==> config.mk <==
export PLATFORM = asap7
export DESIGN_NAME = hazard_stall_ctrl_flat
export DESIGN_NICKNAME = d
export VERILOG_FILES = /design/src/rtl/hazard_stall_ctrl_if.sv /design/src/rtl/hazard_stall_ctrl.sv /design/src/flat_wrapper.sv
export SDC_FILE = /design/constraint.sdc
export NUM_CORES = 1
export LEC_CHECK = 0
export CORE_MARGIN = 1
export CORE_UTILIZATION = 50
export CORNER = WC
export CTS_CLUSTER_SIZE = 12
export DETAILED_ROUTE_END_ITERATION = 8
export DONT_BUFFER_PORTS = 1
export PLACE_DENSITY = 0.65
export SLEW_MARGIN = 20
export SYNTH_ARGS = -nofsm -noshare
export SYNTH_HDL_FRONTEND = slang
export SYNTH_SLANG_ARGS = --single-unit
==> constraint.sdc <==
# times in ps, capacitances in fF
create_clock -name Clk -period 620 [get_ports Clk]
set_clock_uncertainty 10 [all_clocks]
set_input_delay 124 -clock Clk [delete_from_list [all_inputs] [get_ports Clk]]
set_output_delay 124 -clock Clk [all_outputs]
set_load 1 [all_outputs]
==> src/rtl/hazard_stall_ctrl_if.sv <==
// Hazard controller bundle: ID/EX hazard inputs, pipeline-register enables/bubbles, multi-cycle handshake.
// Latency: none (wires only); CNT_W sizes StallCycles and must match the controller's CNT_W.
// Backpressure: none; stalls are expressed through the PcWrite/IfIdWrite/IdExWrite enables.
//  master: pipeline side, drives hazard inputs and McDone/StallClr, receives controls.
//  slave : hazard_stall_ctrl side.
interface hazard_stall_ctrl_if #(
    parameter int CNT_W = 16
);
    logic [4:0]       IfIdRs1Add;
    logic [4:0]       IfIdRs2Add;
    logic             IfIdUsesRs1;
    logic             IfIdUsesRs2;
    logic             IdExMemRead;
    logic [4:0]       IdExRdAdd;
    logic             IdExMultiCycle;
    logic             BranchTaken;
    logic             McDone;
    logic             StallClr;
    logic             PcWrite;
    logic             IfIdWrite;
    logic             IdExWrite;
    logic             IfIdFlush;
    logic             IdExBubble;
    logic             ExMemBubble;
    logic             McStart;
    logic             McError;
    logic [CNT_W-1:0] StallCycles;
    logic [1:0]       State;

    modport master (
        output IfIdRs1Add, IfIdRs2Add, IfIdUsesRs1, IfIdUsesRs2, IdExMemRead, IdExRdAdd,
               IdExMultiCycle, BranchTaken, McDone, StallClr,
        input  PcWrite, IfIdWrite, IdExWrite, IfIdFlush, IdExBubble, ExMemBubble,
               McStart, McError, StallCycles, State
    );

    modport slave (
        input  IfIdRs1Add, IfIdRs2Add, IfIdUsesRs1, IfIdUsesRs2, IdExMemRead, IdExRdAdd,
               IdExMultiCycle, BranchTaken, McDone, StallClr,
        output PcWrite, IfIdWrite, IdExWrite, IfIdFlush, IdExBubble, ExMemBubble,
               McStart, McError, StallCycles, State
    );
endinterface

==> src/rtl/hazard_stall_ctrl.sv <==
// Hazard sequencer: load-use stall, taken-branch flush, multi-cycle EX wait with timeout, stall counter.
// Latency: enables/bubbles/McStart are combinational (same cycle); State/McError/StallCycles registered.
// Backpressure: holds PC, IF/ID and ID/EX while a load-use or multi-cycle op is pending; MC_ERR holds forever.
//  Ports: Clk, Rst_n (synchronous, active-low) plus hsc (hazard_stall_ctrl_if.slave).
module hazard_stall_ctrl #(
    parameter int CNT_W      = 16,
    parameter int MC_TIMEOUT = 64
) (
    input logic             Clk,
    input logic             Rst_n,
    hazard_stall_ctrl_if.slave hsc
);
    localparam int WAIT_W = (MC_TIMEOUT > 2) ? $clog2(MC_TIMEOUT) : 1;
    localparam logic [WAIT_W-1:0] WAIT_LAST = WAIT_W'(MC_TIMEOUT - 1);

    typedef enum logic [1:0] {
        RUN     = 2'b00,
        MC_WAIT = 2'b01,
        MC_ERR  = 2'b10
    } state_t;

    state_t            state;
    state_t            nextState;
    logic [WAIT_W-1:0] waitCnt;
    logic              mcError;
    logic [CNT_W-1:0]  stallCycles;

    logic loadUse;
    logic pcWrite, ifIdWrite, idExWrite, ifIdFlush, idExBubble, exMemBubble, mcStart;

    // rd=x0 never creates a dependency; unused operand fields are don't-care.
    assign loadUse = hsc.IdExMemRead && (hsc.IdExRdAdd != 5'd0) &&
                     ((hsc.IfIdUsesRs1 && (hsc.IfIdRs1Add == hsc.IdExRdAdd)) ||
                      (hsc.IfIdUsesRs2 && (hsc.IfIdRs2Add == hsc.IdExRdAdd)));

    always_comb begin
        pcWrite     = 1'b1;
        ifIdWrite   = 1'b1;
        idExWrite   = 1'b1;
        ifIdFlush   = 1'b0;
        idExBubble  = 1'b0;
        exMemBubble = 1'b0;
        mcStart     = 1'b0;
        nextState   = RUN;
        case (state)
            MC_WAIT: begin
                if (hsc.McDone) begin
                    nextState = RUN;
                end else begin
                    pcWrite     = 1'b0;
                    ifIdWrite   = 1'b0;
                    idExWrite   = 1'b0;
                    exMemBubble = 1'b1;
                    nextState   = (waitCnt == WAIT_LAST) ? MC_ERR : MC_WAIT;
                end
            end
            MC_ERR: begin
                pcWrite     = 1'b0;
                ifIdWrite   = 1'b0;
                idExWrite   = 1'b0;
                exMemBubble = 1'b1;
                nextState   = MC_ERR;
            end
            default: begin
                // Branch wins over load-use: the dependent instruction is being flushed anyway.
                if (hsc.BranchTaken) begin
                    ifIdFlush  = 1'b1;
                    idExBubble = 1'b1;
                end else if (hsc.IdExMultiCycle) begin
                    mcStart     = 1'b1;
                    pcWrite     = 1'b0;
                    ifIdWrite   = 1'b0;
                    idExWrite   = 1'b0;
                    exMemBubble = 1'b1;
                    nextState   = MC_WAIT;
                end else if (loadUse) begin
                    // One bubble only: next cycle the bubble sits in EX so the hazard cannot re-fire.
                    pcWrite    = 1'b0;
                    ifIdWrite  = 1'b0;
                    idExBubble = 1'b1;
                end
            end
        endcase
    end

    always_ff @(posedge Clk) begin
        if (!Rst_n) begin
            state       <= RUN;
            waitCnt     <= '0;
            mcError     <= 1'b0;
            stallCycles <= '0;
        end else begin
            state <= nextState;
            if (state != MC_WAIT) begin
                waitCnt <= '0;
            end else if (!hsc.McDone && (waitCnt != WAIT_LAST)) begin
                waitCnt <= waitCnt + 1'b1;
            end
            if (nextState == MC_ERR) begin
                mcError <= 1'b1;
            end
            if (hsc.StallClr) begin
                stallCycles <= '0;
            end else if (!pcWrite && (stallCycles != {CNT_W{1'b1}})) begin
                stallCycles <= stallCycles + 1'b1;
            end
        end
    end

    assign hsc.PcWrite     = pcWrite;
    assign hsc.IfIdWrite   = ifIdWrite;
    assign hsc.IdExWrite   = idExWrite;
    assign hsc.IfIdFlush   = ifIdFlush;
    assign hsc.IdExBubble  = idExBubble;
    assign hsc.ExMemBubble = exMemBubble;
    assign hsc.McStart     = mcStart;
    assign hsc.McError     = mcError;
    assign hsc.StallCycles = stallCycles;
    assign hsc.State       = state;
endmodule

==> src/flat_wrapper.sv <==
// flat-port wrapper written by rule: the top's interface ports become plain ports
module hazard_stall_ctrl_flat 
#(
    parameter int CNT_W      = 16,
    parameter int MC_TIMEOUT = 64
)
  (Clk, Rst_n, hsc_IfIdRs1Add, hsc_IfIdRs2Add, hsc_IfIdUsesRs1, hsc_IfIdUsesRs2, hsc_IdExMemRead, hsc_IdExRdAdd, hsc_IdExMultiCycle, hsc_BranchTaken, hsc_McDone, hsc_StallClr, hsc_PcWrite, hsc_IfIdWrite, hsc_IdExWrite, hsc_IfIdFlush, hsc_IdExBubble, hsc_ExMemBubble, hsc_McStart, hsc_McError, hsc_StallCycles, hsc_State);
  hazard_stall_ctrl_if #(.CNT_W(CNT_W)) hsc_i ();
  input logic Clk;
  input logic Rst_n;
  input wire logic [$bits(hsc_i.IfIdRs1Add)-1:0] hsc_IfIdRs1Add;
  input wire logic [$bits(hsc_i.IfIdRs2Add)-1:0] hsc_IfIdRs2Add;
  input wire logic [$bits(hsc_i.IfIdUsesRs1)-1:0] hsc_IfIdUsesRs1;
  input wire logic [$bits(hsc_i.IfIdUsesRs2)-1:0] hsc_IfIdUsesRs2;
  input wire logic [$bits(hsc_i.IdExMemRead)-1:0] hsc_IdExMemRead;
  input wire logic [$bits(hsc_i.IdExRdAdd)-1:0] hsc_IdExRdAdd;
  input wire logic [$bits(hsc_i.IdExMultiCycle)-1:0] hsc_IdExMultiCycle;
  input wire logic [$bits(hsc_i.BranchTaken)-1:0] hsc_BranchTaken;
  input wire logic [$bits(hsc_i.McDone)-1:0] hsc_McDone;
  input wire logic [$bits(hsc_i.StallClr)-1:0] hsc_StallClr;
  output wire logic [$bits(hsc_i.PcWrite)-1:0] hsc_PcWrite;
  output wire logic [$bits(hsc_i.IfIdWrite)-1:0] hsc_IfIdWrite;
  output wire logic [$bits(hsc_i.IdExWrite)-1:0] hsc_IdExWrite;
  output wire logic [$bits(hsc_i.IfIdFlush)-1:0] hsc_IfIdFlush;
  output wire logic [$bits(hsc_i.IdExBubble)-1:0] hsc_IdExBubble;
  output wire logic [$bits(hsc_i.ExMemBubble)-1:0] hsc_ExMemBubble;
  output wire logic [$bits(hsc_i.McStart)-1:0] hsc_McStart;
  output wire logic [$bits(hsc_i.McError)-1:0] hsc_McError;
  output wire logic [$bits(hsc_i.StallCycles)-1:0] hsc_StallCycles;
  output wire logic [$bits(hsc_i.State)-1:0] hsc_State;
  assign hsc_i.IfIdRs1Add = hsc_IfIdRs1Add;
  assign hsc_i.IfIdRs2Add = hsc_IfIdRs2Add;
  assign hsc_i.IfIdUsesRs1 = hsc_IfIdUsesRs1;
  assign hsc_i.IfIdUsesRs2 = hsc_IfIdUsesRs2;
  assign hsc_i.IdExMemRead = hsc_IdExMemRead;
  assign hsc_i.IdExRdAdd = hsc_IdExRdAdd;
  assign hsc_i.IdExMultiCycle = hsc_IdExMultiCycle;
  assign hsc_i.BranchTaken = hsc_BranchTaken;
  assign hsc_i.McDone = hsc_McDone;
  assign hsc_i.StallClr = hsc_StallClr;
  assign hsc_PcWrite = hsc_i.PcWrite;
  assign hsc_IfIdWrite = hsc_i.IfIdWrite;
  assign hsc_IdExWrite = hsc_i.IdExWrite;
  assign hsc_IfIdFlush = hsc_i.IfIdFlush;
  assign hsc_IdExBubble = hsc_i.IdExBubble;
  assign hsc_ExMemBubble = hsc_i.ExMemBubble;
  assign hsc_McStart = hsc_i.McStart;
  assign hsc_McError = hsc_i.McError;
  assign hsc_StallCycles = hsc_i.StallCycles;
  assign hsc_State = hsc_i.State;
  hazard_stall_ctrl #(.CNT_W(CNT_W), .MC_TIMEOUT(MC_TIMEOUT)) u_core (.Clk(Clk), .Rst_n(Rst_n), .hsc(hsc_i));
endmodule
## Yosys cells after proc, flatten, opt, wreduce, memory -nomap -nowiden

Cells that the tools add are included.
Widths: inputs -> output; s select.

| word-level totals | value |
|---|---|
| register bits after elaboration | 25 |
| output and inout port bits | 26 |

| cells by class | value |
|---|---|
| $add $sub $neg | 2 |
| eq/ne operators | 9 |
| multiplexer cells | 24 |
| bitwise operators | 1 |
| reductions and logical operators | 13 |

Operators by type and width:

| operator | number |
|---|---|
| $mux 1 | 17 |
| $add 16x1->16 const B | 1 |
| $ne 16x16->1 const B | 1 |
| $eq 5x5->1 | 2 |
| $add 6x1->6 const B | 1 |
| $eq 6x6->1 const B | 1 |
| $logic_and 1x1->1 | 6 |
| $mux 2 | 3 |
| $ne 6x6->1 const B | 1 |
| $pmux 1 s2 | 3 |
| $reduce_or 2->1 | 3 |
| $reduce_bool 5->1 | 1 |
| $eq 2x2->1 const B | 2 |
| $pmux 2 s2 | 1 |
| $eq 2x1->1 const B | 1 |
| $logic_not 1->1 | 2 |
| $ne 2x1->1 const B | 1 |
| $logic_or 1x1->1 | 1 |
| $not 1->1 | 1 |

## Longest topological paths before layout

Gate-level depths: netlist (run 1).

| depth | value |
|---|---|
| depth in word-level cells | 10 |
| gate-level depth with buffers | 9 |
| depth with buffers taken out | 7 |

## Worst setup path before layout (run 1)

Ideal clock, no wire load.

| path | value |
|---|---|
| path type | input port to flip-flop |
| from | input hsc_IfIdRs2Add[1] |
| to | register u_core.stallCycles[3] (netlist: u_core.hsc.StallCycles[3]) |
| library setup time | 27.6 ps |
| arrival | 444.2 ps |
| required time | 582.4 ps |
| slack | 138.2 ps |
| stages | 8 |
| cell sequence | XNOR2x2 > AND2x2 > AO32x1 > AO21x2 > BUFx2 > NAND2x1 > OA211x2 > BUFx2 |

| on the way | value |
|---|---|
| cells in the longest elaborated chain, start to end | 10 |

Ends and longest elaborated chain:

| item | line | text |
|---|---|---|
| start, declared | flat_wrapper.sv:12 | `input wire logic [$bits(hsc_i.IfIdRs2Add)-1:0] hsc_IfIdRs2Add;` |
| $eq 5x5->1 | hazard_stall_ctrl.sv:34 | `(hsc.IfIdUsesRs2 && (hsc.IfIdRs2Add == hsc.IdExRdAdd)));` |
| $logic_and 1x1->1 | hazard_stall_ctrl.sv:34 |  |
| $logic_or 1x1->1 | hazard_stall_ctrl.sv:33 | `((hsc.IfIdUsesRs1 && (hsc.IfIdRs1Add == hsc.IdExRdAdd)) \|\|` |
| $logic_and 1x1->1 | hazard_stall_ctrl.sv:32 | `assign loadUse = hsc.IdExMemRead && (hsc.IdExRdAdd != 5'd0) &&` |
| $mux 1 | hazard_stall_ctrl.sv:76 | `end else if (loadUse) begin` |
| $mux 1 | hazard_stall_ctrl.sv:69 | `end else if (hsc.IdExMultiCycle) begin` |
| $mux 1 | hazard_stall_ctrl.sv:66 | `if (hsc.BranchTaken) begin` |
| $pmux 1 s2 | hazard_stall_ctrl.sv:45 | `case (state)` |
| $logic_not 1->1 | hazard_stall_ctrl.sv:104 | `end else if (!pcWrite && (stallCycles != {CNT_W{1'b1}})) begin` |
| $logic_and 1x1->1 | hazard_stall_ctrl.sv:104 |  |
| end signal, assigned | hazard_stall_ctrl.sv:105 | `stallCycles <= stallCycles + 1'b1;` |
| end, declared | hazard_stall_ctrl.sv:26 | `logic [CNT_W-1:0] stallCycles;` |

Every way passes these cells.
A chain may end at the register's enable or synchronous reset.

## Worst setup path in the final report (run 1)

| path | value |
|---|---|
| from | register u_core.state[1] (netlist: u_core.hsc.State[1]) |
| to | output hsc_IfIdWrite |

| on the way | value |
|---|---|
| cells in the longest elaborated chain, start to end | 2 |

Ends and longest elaborated chain:

| item | line | text |
|---|---|---|
| start, declared | hazard_stall_ctrl.sv:22 | `state_t state;` |
| start signal, assigned | hazard_stall_ctrl.sv:93 | `state <= nextState;` |
| $eq 2x2->1 or $eq 2x1->1 (tied branches) | hazard_stall_ctrl.sv:45 |  |
| $pmux 1 s2 * | hazard_stall_ctrl.sv:45 |  |
| end, declared | flat_wrapper.sv:22 | `output wire logic [$bits(hsc_i.IfIdWrite)-1:0] hsc_IfIdWrite;` |

Mark *: on every way between the ends. The rest lies on a longest branch, timed or not.

==> metrics.md, run 1 <==
| Metric | Value |
|---|---|
| Synth Register Bits | 25 |
| CP endpoint kind | output pin |
| Syn Area/Cell | 0.1192 µm² |
| Final HPWL DP | 337.3 µm |
| Antenna cells | 0 |
| PwrDens | 2899 nW/µm² |
| Setup slack after layout | 40.09 ps |
| Min Tclk post-route | 579.9 ps |
| Drt first-iter violations | 17 |
| Worst slew margin | 0.5929 |
| Filler cells | 244 |
| Req. time, crit path | 486 ps |
| Hold Crit Start | Rst_n |
| GP Congestion | 0.5253 |
| Count of final hold-check violations | 0 |
| Status | complete, no violations |
| WL M3 | 197 µm |
| Worst reg2reg path startpoint | u_core.hsc.State[1] |
| I/O pin total | 50 |
| Layout Nets | 207 |
| Die area | 75.90 µm² |
| Port bufs | 0 |
| Reg2reg end | u_core.hsc.StallCycles[7] |
| Slew at the pin with the worst max-slew slack | 130.3 ps |
| Via count | 1523 |
| M4 WL | 44 µm |
| Maximum vdd ir drop | 0.0006861 V |
| Critical path fanouts, max | 19 |
| Worst-Skew Late Latency | 77 ps |
| Startpoint Class | flop |
| Worst R2R Setup Slack | 118 ps |
| H-tree depth | 1 |
| CTS clk-pin slew, worst paths | 70 ps |
| Rows | 24 |
| Clock Path Buffers | 2 |
| Area delta synth->final | 2.848% |
| Largest family of logic cells by synthesized area | simple AND/OR/NAND/NOR gates |
| DRT M2 WL | 132 µm |
| Netlist cell types | 32 |
| Post-CTS Setup Inserts | 0 |
| Cts bufs inserted | 3 |
| Post-Syn Nets | 213 |
| Post-synthesis compound-gate area fraction | 0.1456 |
| Die height | 8.712 µm |
| Placed cell areas | 22.74 µm² |
| LEAKAGE | 268.2 nW |
| Post-synthesis simple-gate area fraction | 0.3262 |
| Multi-input logic area | 12.55 µm² |
| Worst Setup SP | u_core.hsc.State[1] |
| DRC errors left | 0 |
| Core Area | 43.04 µm² |
| Hold EP | u_core.hsc.State[0] |
| Commonest cells after routing, fill and taps aside | INVx1, DFFHQNx1, AND3x1 |
| Setup TNS | 0 ps |
| Final WL | 406 µm |
| TritonCTS clock tree | built |
| Root buf cell | BUFx2 |
| Main synth FF type | DFFHQNx1 |
| Asr flop ratio synth | 0 |
| Critical Path AT | 446 ps |
| Post-route ant nets | 0 |
| Setup violations, final | 0 |
| Commonest non-fill, non-tap cell in the layout | INVx1 |
| Adder-Cell Fraction of Synth Area | 0 |
| Global Route Usage Sum | 0.06660 |
| Unrepaired setup endpoints after global routing | false |
| Remaining Overflow, GRT | 0 |
| Seq/Total Area, Yosys | 0.3236 |
| Hold_buf cts | 0 |
| Max Fclk | 1724 MHz |
| Largest net degree at the start of global routing | 20 |
| Design Area, Final | 23.17 µm² |
| Post-detailed-route wirelength per cell | 1.765 µm |
| Max-cap violations | 0 |
| Initial core utilization | 0.5234 |
| Die Width | 8.712 µm |
| Xor and xnor fraction of the mapped netlist area | 0.08544 |
| DR pass1 iterations | 2 |
| Fin. max-slew vios | 0 |
| Sink Count | 25 |
| Reg2reg path depth | 7 |
| Final worst-path cycle share | 0.9353 |
| Synthesized cell area | 22.53 µm² |
| YS warnings | 1 |
| Register area | 7.290 µm² |
| WHS Path Cells | 1 |
| Vias/cell | 6.622 |
| First-pass GRT wire length | 660 µm |
| Share of cells above drive strength 1 | 0.2637 |
| Post-place setup slack | 108.4 ps |
| CTS resizes | 0 |
| Vias in the first global route | 1551 |
| Hold Crit Class | primary input to flop |
| Synth Instances | 189 |
| Setup CP Type | flop to output pin |
-- flip-flops by register name, summed over array words and instances (netlist names) --
name	count
u_core.waitCnt	6
u_core.hsc.McError	1
u_core.hsc.State	2
u_core.hsc.StallCycles	16
-- cells by family (layout without fill, tap and decap cells) --
logic type      count (synthesis)  after routing
simple gates                   78             78
flops                          25             25
xor+xnor                       12             12
compound gates                 32             32
buf+inv                        42             35
-- worst max-delay path by stage --
stage                                      to  slack, ps  depth (start not counted)
finish                          hsc_IfIdWrite         40                          5
global route                    hsc_IfIdWrite         25                          5
CTS                             hsc_IfIdWrite         37                          5
detailed placement  u_core.hsc.StallCycles[9]        108                          7
global placement    u_core.hsc.StallCycles[7]        115                          7
floorplan           u_core.hsc.StallCycles[3]        138                          8
-- synth_stat cells, types with 2 or more instances --
cell	number	area share
INVx1	27	0.052
DFFHQNx1	25	0.32
AND3x1	20	0.078
AO21x1	17	0.066
NAND2x1	14	0.054
XNOR2x2	11	0.078
AND2x2	10	0.039
AND4x1	6	0.027
BUFx2	6	0.019
OR3x1	6	0.023
BUFx6f	5	0.032
NOR2x1	5	0.019
OA211x2	5	0.026
OR4x1	5	0.023
OA21x2	4	0.018
OR2x2	3	0.012
OR5x1	3	0.016
AND3x2	2	0.0091
AOI21x1	2	0.010
-- critical path, cell delays in order, from the launching register on --
cell and delay [ps]:
DFFHQNx1 142, INVx6 27, AND3x4 41, OA31x2 44, AO21x2 80, INVx3 33
-- layout make-up --
cell class	instances	area share
Multi-Input combinational cell	122	0.5419
Clock buffer	4	0.01825
Timing Repair Buffer	1	0.003147
Tap cell	48	0.06042
Sequential cell	25	0.3147
Inverter	30	0.06167
-- power breakdown --
part | total, mW | internal (mW) | switching [mW] | leakage [nW]
Clock | 0.0208 | 0.00924 | 0.0116 | 7.07
Combinational | 0.00837 | 0.00418 | 0.00400 | 198
Sequential | 0.0380 | 0.0376 | 0.000277 | 62.9
-- per-stage QoR --
step / hold slack (ps) / cells / util / power [mW]
after CTS: 22.60 / 230 / 0.5383 / 0.06742
after floorplan: 69.83 / 189 / - / 0.04770
after global placement: 72.48 / 226 / 0.5285 / 0.04775
after global routing: 20.23 / 230 / 0.5383 / 0.06863
after detailed placement: 74.48 / 226 / 0.5285 / 0.04797
final: 23.93 / 230 / 0.5383 / 0.06716
-- per-layer routing --
layer | track usage | part of all wire | vias to the layer above
M6 | 0 | 0 | 0
M4 | 0.03592 | 0.11 | 35
M3 | 0.1430 | 0.49 | 86
M5 | 0.03311 | 0.076 | 0
M2 | 0.1120 | 0.33 | 785
M7 | 0 | 0 | -
M1 | - | - | 617
(Power assumes the default switching activity.)
==> run 2, diff against run 1 <==
- PLACE_DENSITY: 0.65 -> 0.68
==> run 2 against run 1 <==
Against the previous run: total power is 7.2% lower; hold slack gained 3.6 ps; largest cell class unchanged; clock-buffer cell count unchanged; sequential power barely moved; register-to-register slack got worse by 7 ps; design area down 0.88%; fmax decreased by 1.8%; worst setup slack got worse by 11 ps; critical endpoint is now hsc_PcWrite.
==> metrics.md, run 2 (synthesis gave the netlist of run 1 again) <==
| Metric | Value |
|---|---|
| H-tree depth | 1 |
| Final worst-path cycle share | 0.9530 |
| Root buf cell | BUFx2 |
| Sequential power share | 0.609 |
| CTS clk-pin slew, worst paths | 66 ps |
| Initial core utilization | 0.5234 |
| Sink Count | 25 |
| Die Width | 8.712 µm |
| Commonest cells after routing, fill and taps aside | INVx1, DFFHQNx1, AND3x1 |
| Worst slew margin | 0.5010 |
| I/O pin total | 50 |
| Core Area | 43.04 µm² |
| Remaining Overflow, GRT | 0 |
| Clock Path Buffers | 2 |
| Switching Power | 0.01523 mW |
| Commonest non-fill, non-tap cell in the layout | INVx1 |
| LEAKAGE | 263.7 nW |
| Rows | 24 |
| Final WL | 398 µm |
| Slew at the pin with the worst max-slew slack | 159.7 ps |
| Count of final hold-check violations | 0 |
| Die height | 8.712 µm |
| Req. time, crit path | 486 ps |
| Vias/cell | 6.607 |
| Pwr Total | 0.06230 mW |
| Unrepaired setup endpoints after global routing | false |
| Max Fclk | 1693 MHz |
| GP Congestion | 0.5238 |
| Critical path fanouts, max | 25 |
| Share of cells above drive strength 1 | 0.2597 |
| Setup CP Type | flop to output pin |
| CP endpoint kind | output pin |
| Min Tclk post-route | 590.8 ps |
| Critical Path AT | 457 ps |
| First-pass GRT wire length | 648 µm |
| Maximum vdd ir drop | 0.0006592 V |
| Setup TNS | 0 ps |
| Total internal power | 0.04681 mW |
| Clock share of power | 0.260 |
| Sw frac | 0.2444 |
| Post-route ant nets | 0 |
| Startpoint Class | flop |
| Number of flip-flops under the largest register name | 16 |
| Die area | 75.90 µm² |
| DRC errors left | 0 |
| Vias in the first global route | 1542 |
| DR pass1 iterations | 3 |
| Largest net degree at the start of global routing | 26 |
| Area delta synth->final | 1.942% |
| Fin. max-slew vios | 0 |
| Final HPWL DP | 322.7 µm |
| Hold Crit Class | primary input to flop |
| Global Route Usage Sum | 0.06477 |
| Power share of the combinational group | 0.131 |
| Max-cap violations | 0 |
| CTS resizes | 0 |
| Layout Nets | 206 |
| Hold_buf cts | 0 |
| Setup violations, final | 0 |
| Post-detailed-route wirelength per cell | 1.738 µm |
| Final core occ | 0.5335 |
| Via count | 1513 |
| TritonCTS clock tree | built |
| Antenna cells | 0 |
| PwrDens | 2713 nW/µm² |
| Port bufs | 0 |
| Filler cells | 229 |
| Cts bufs inserted | 3 |
| Worst-Skew Late Latency | 74 ps |
| Status | complete, no violations |
| Post-CTS Setup Inserts | 0 |
| WHS | 27.52 ps |
| Drt first-iter violations | 13 |
-- run 2: stage by stage --
stage,worst slack [ps],cell area [µm²],cells
floorplan,138.2,22.53,189
global placement,96.30,22.67,225
detailed placement,91.00,22.67,225
CTS,25.89,22.96,229
global route,11.43,22.96,229
finish,29.16,22.96,229
-- run 2: metal layers --
| metal | wire [µm] | share of wire | track usage |
|---|---|---|---|
| M7 | 0 | 0 | 0 |
| M4 | 34 | 0.085 | 0.02520 |
| M6 | 0 | 0 | 0 |
| M2 | 140 | 0.35 | 0.1165 |
| M3 | 193 | 0.48 | 0.1397 |
| M5 | 30 | 0.075 | 0.03311 |
-- run 2: power groups by stage --
stage / sequential [mW] / clock [mW] / combinational [mW]
after CTS: 0.0379 / 0.0165 / 0.00819
after detailed placement: 0.0395 / 0 / 0.00818
after floorplan: 0.0394 / 0 / 0.00830
after global routing: 0.0380 / 0.0173 / 0.00856
after global placement: 0.0395 / 0 / 0.00805
final: 0.0379 / 0.0162 / 0.00815
-- run 2: critical path: stages, from the launching register on --
cell	delay, ps
DFFHQNx1	141
INVx6	27
AND3x4	41
OA31x2	44
AO21x2	92
INVx3	36
-- run 2: area by class of cell --
class                   count  area [µm²]  share of cell area
flip-flops and latches     25       7.290              0.3175
inverters                  30       1.429             0.06222
clock buffers               4      0.2916             0.01270
well taps                  48       1.400             0.06095
multi-input cells         122       12.55              0.5467
-- run 2: path summary, 6_finish.rpt --
kind | from | endpoint | slack, ps | depth (start not counted)
worst max-delay path | u_core.hsc.State[1] | hsc_PcWrite | 29 | 5
worst max register to register | u_core.hsc.State[1] | u_core.hsc.StallCycles[14] | 111 | 7
worst min-delay path | Rst_n | u_core.hsc.State[0] | 28 | 1
worst min register to register | u_core.hsc.StallCycles[15] | u_core.hsc.StallCycles[15] | 71 | 1
==> run 3, diff against run 2 <==
- CELL_PAD_IN_SITES_DETAIL_PLACEMENT: unset -> 1
- CELL_PAD_IN_SITES_GLOBAL_PLACEMENT: unset -> 2
- CORE_ASPECT_RATIO: unset -> 0.5
- CORE_UTILIZATION: 50 -> 38
- PLACE_DENSITY: 0.68 -> unset
- PLACE_DENSITY_LB_ADDON: unset -> 0.1
==> run 3 against run 2 <==
Against the previous run: clock-buffer cell count stayed put; worst setup slack better by 5.7 ps; design area is 0.57% lower; total power up 5.5%; via count is 2.0% lower; first-iteration DRC count grew 7.7%; non-clock buffer count is 1 higher; sequential cell count unchanged; critical path depth is the same; sequential power about the same; hold slack better by 3.5 ps; clock power up 20%; largest cell class unchanged.
==> metrics.md, run 3 (synthesis gave the netlist of run 1 again) <==
| Metric | Value |
|---|---|
| Die area | 95.94 µm² |
| Worst-Skew Late Latency | 79 ps |
| PwrDens | 2878 nW/µm² |
| Post-CTS Setup Inserts | 0 |
| Drt first-iter violations | 14 |
| Min Tclk post-route | 585.1 ps |
| I/O pin total | 50 |
| Final worst-path cycle share | 0.9437 |
| Hold Crit Class | primary input to flop |
| Port bufs | 0 |
| Via count | 1483 |
| Reg2reg path depth | 7 |
| Antenna cells | 0 |
| Commonest cells after routing, fill and taps aside | INVx1, DFFHQNx1, AND3x1 |
| TritonCTS clock tree | built |
| Post-route ant nets | 0 |
| Root buf cell | BUFx4 |
| Critical path fanouts, max | 23 |
| Fin. max-slew vios | 0 |
| Final HPWL DP | 346.1 µm |
| Rows | 19 |
| Commonest non-fill, non-tap cell in the layout | INVx1 |
| Startpoint Class | flop |
| CP endpoint kind | output pin |
| Max Fclk | 1709 MHz |
| Area delta synth->final | 1.360% |
| Global Route Usage Sum | 0.05578 |
| WHS Path Cells | 1 |
| Setup TNS | 0 ps |
| Clock Path Buffers | 2 |
| Req. time, crit path | 486 ps |
| Maximum vdd ir drop | 0.001423 V |
| WL M3 | 186 µm |
| Final WL | 437 µm |
| CTS clk-pin slew, worst paths | 39 ps |
| Worst slew margin | 0.5230 |
| Initial core utilization | 0.4046 |
| DR pass1 iterations | 2 |
| Unrepaired setup endpoints after global routing | false |
| Sink Count | 25 |
| Top sig layer | M5 |
| Remaining Overflow, GRT | 0 |
| CTS resizes | 0 |
| Vias in the first global route | 1535 |
| Final core occ | 0.4101 |
| H-tree depth | 1 |
| Cts bufs inserted | 3 |
| Die Width | 12.89 µm |
| Status | complete, no violations |
| Max-cap violations | 0 |
| Setup CP Type | flop to output pin |
| GP Congestion | 0.5550 |
| DRC errors left | 0 |
| LEAKAGE | 267.0 nW |
| Share of cells above drive strength 1 | 0.2637 |
| Slew at the pin with the worst max-slew slack | 152.6 ps |
| First-pass GRT wire length | 700 µm |
| Setup violations, final | 0 |
| DRT M2 WL | 179 µm |
| Layout Nets | 207 |
| M4 WL | 48 µm |
| Die height | 7.444 µm |
| Count of final hold-check violations | 0 |
| Filler cells | 367 |
| Number of flip-flops under the largest register name | 16 |
| Critical Path AT | 451 ps |
| Core Area | 55.68 µm² |
| Largest net degree at the start of global routing | 24 |
| Post-detailed-route wirelength per cell | 1.986 µm |
| Hold_buf cts | 0 |
| Vias/cell | 6.741 |
-- run 3: cell count changes in the layout (fill, tap and decap cells not counted) --
cell / change
BUFx2: -2
BUFx4: +3
-- run 3: path summary, 6_finish.rpt --
kind,slack [ps],end,start
hold reg to reg,74,u_core.hsc.StallCycles[5],u_core.hsc.StallCycles[5]
setup reg to reg,117,u_core.hsc.StallCycles[14],u_core.hsc.State[1]
setup / recovery,35,hsc_IfIdWrite,u_core.hsc.State[1]
hold / removal,31,u_core.hsc.State[0],Rst_n
-- run 3: power breakdown --
group / switching (mW) / internal (mW) / leakage (nW)
logic: 0.00395 / 0.00418 / 198
clock network: 0.0113 / 0.00810 / 5.89
registers: 0.000293 / 0.0376 / 62.9
-- run 3: worst max-delay path, cell delays in order (launching register included) --
cell and delay [ps]:
DFFHQNx1 135, INVx6 27, AND3x4 41, OA31x2 43, AO21x2 89, INVx3 35
-- run 3: final cells by class --
class	instances	area, µm²	area share
clock buffers	4	0.3791	0.01660
inverters	30	1.429	0.06258
multi-input cells	122	12.55	0.5498
flip-flops and latches	25	7.290	0.3193
well taps	38	1.108	0.04853
repair buffers	1	0.07290	0.003193
-- run 3: routing by layer --
metal,track usage,up-vias
M1,-,617
M2,0.1173,766
M6,0,0
M3,0.1036,70
M4,0.03659,30
M5,0.01684,0
M7,0,-
-- run 3: metrics by stage --
stage	cells	setup WS, ps	hold WS, ps	area [µm²]	total power [mW]
floorplan	189	138.2	69.83	22.53	0.04770
global placement	216	94.92	73.81	22.45	0.04795
detailed placement	216	92.14	74.74	22.45	0.04803
CTS	220	29.98	28.83	22.83	0.06647
global route	220	17.81	26.28	22.83	0.06792
finish	220	34.89	31.04	22.83	0.06572
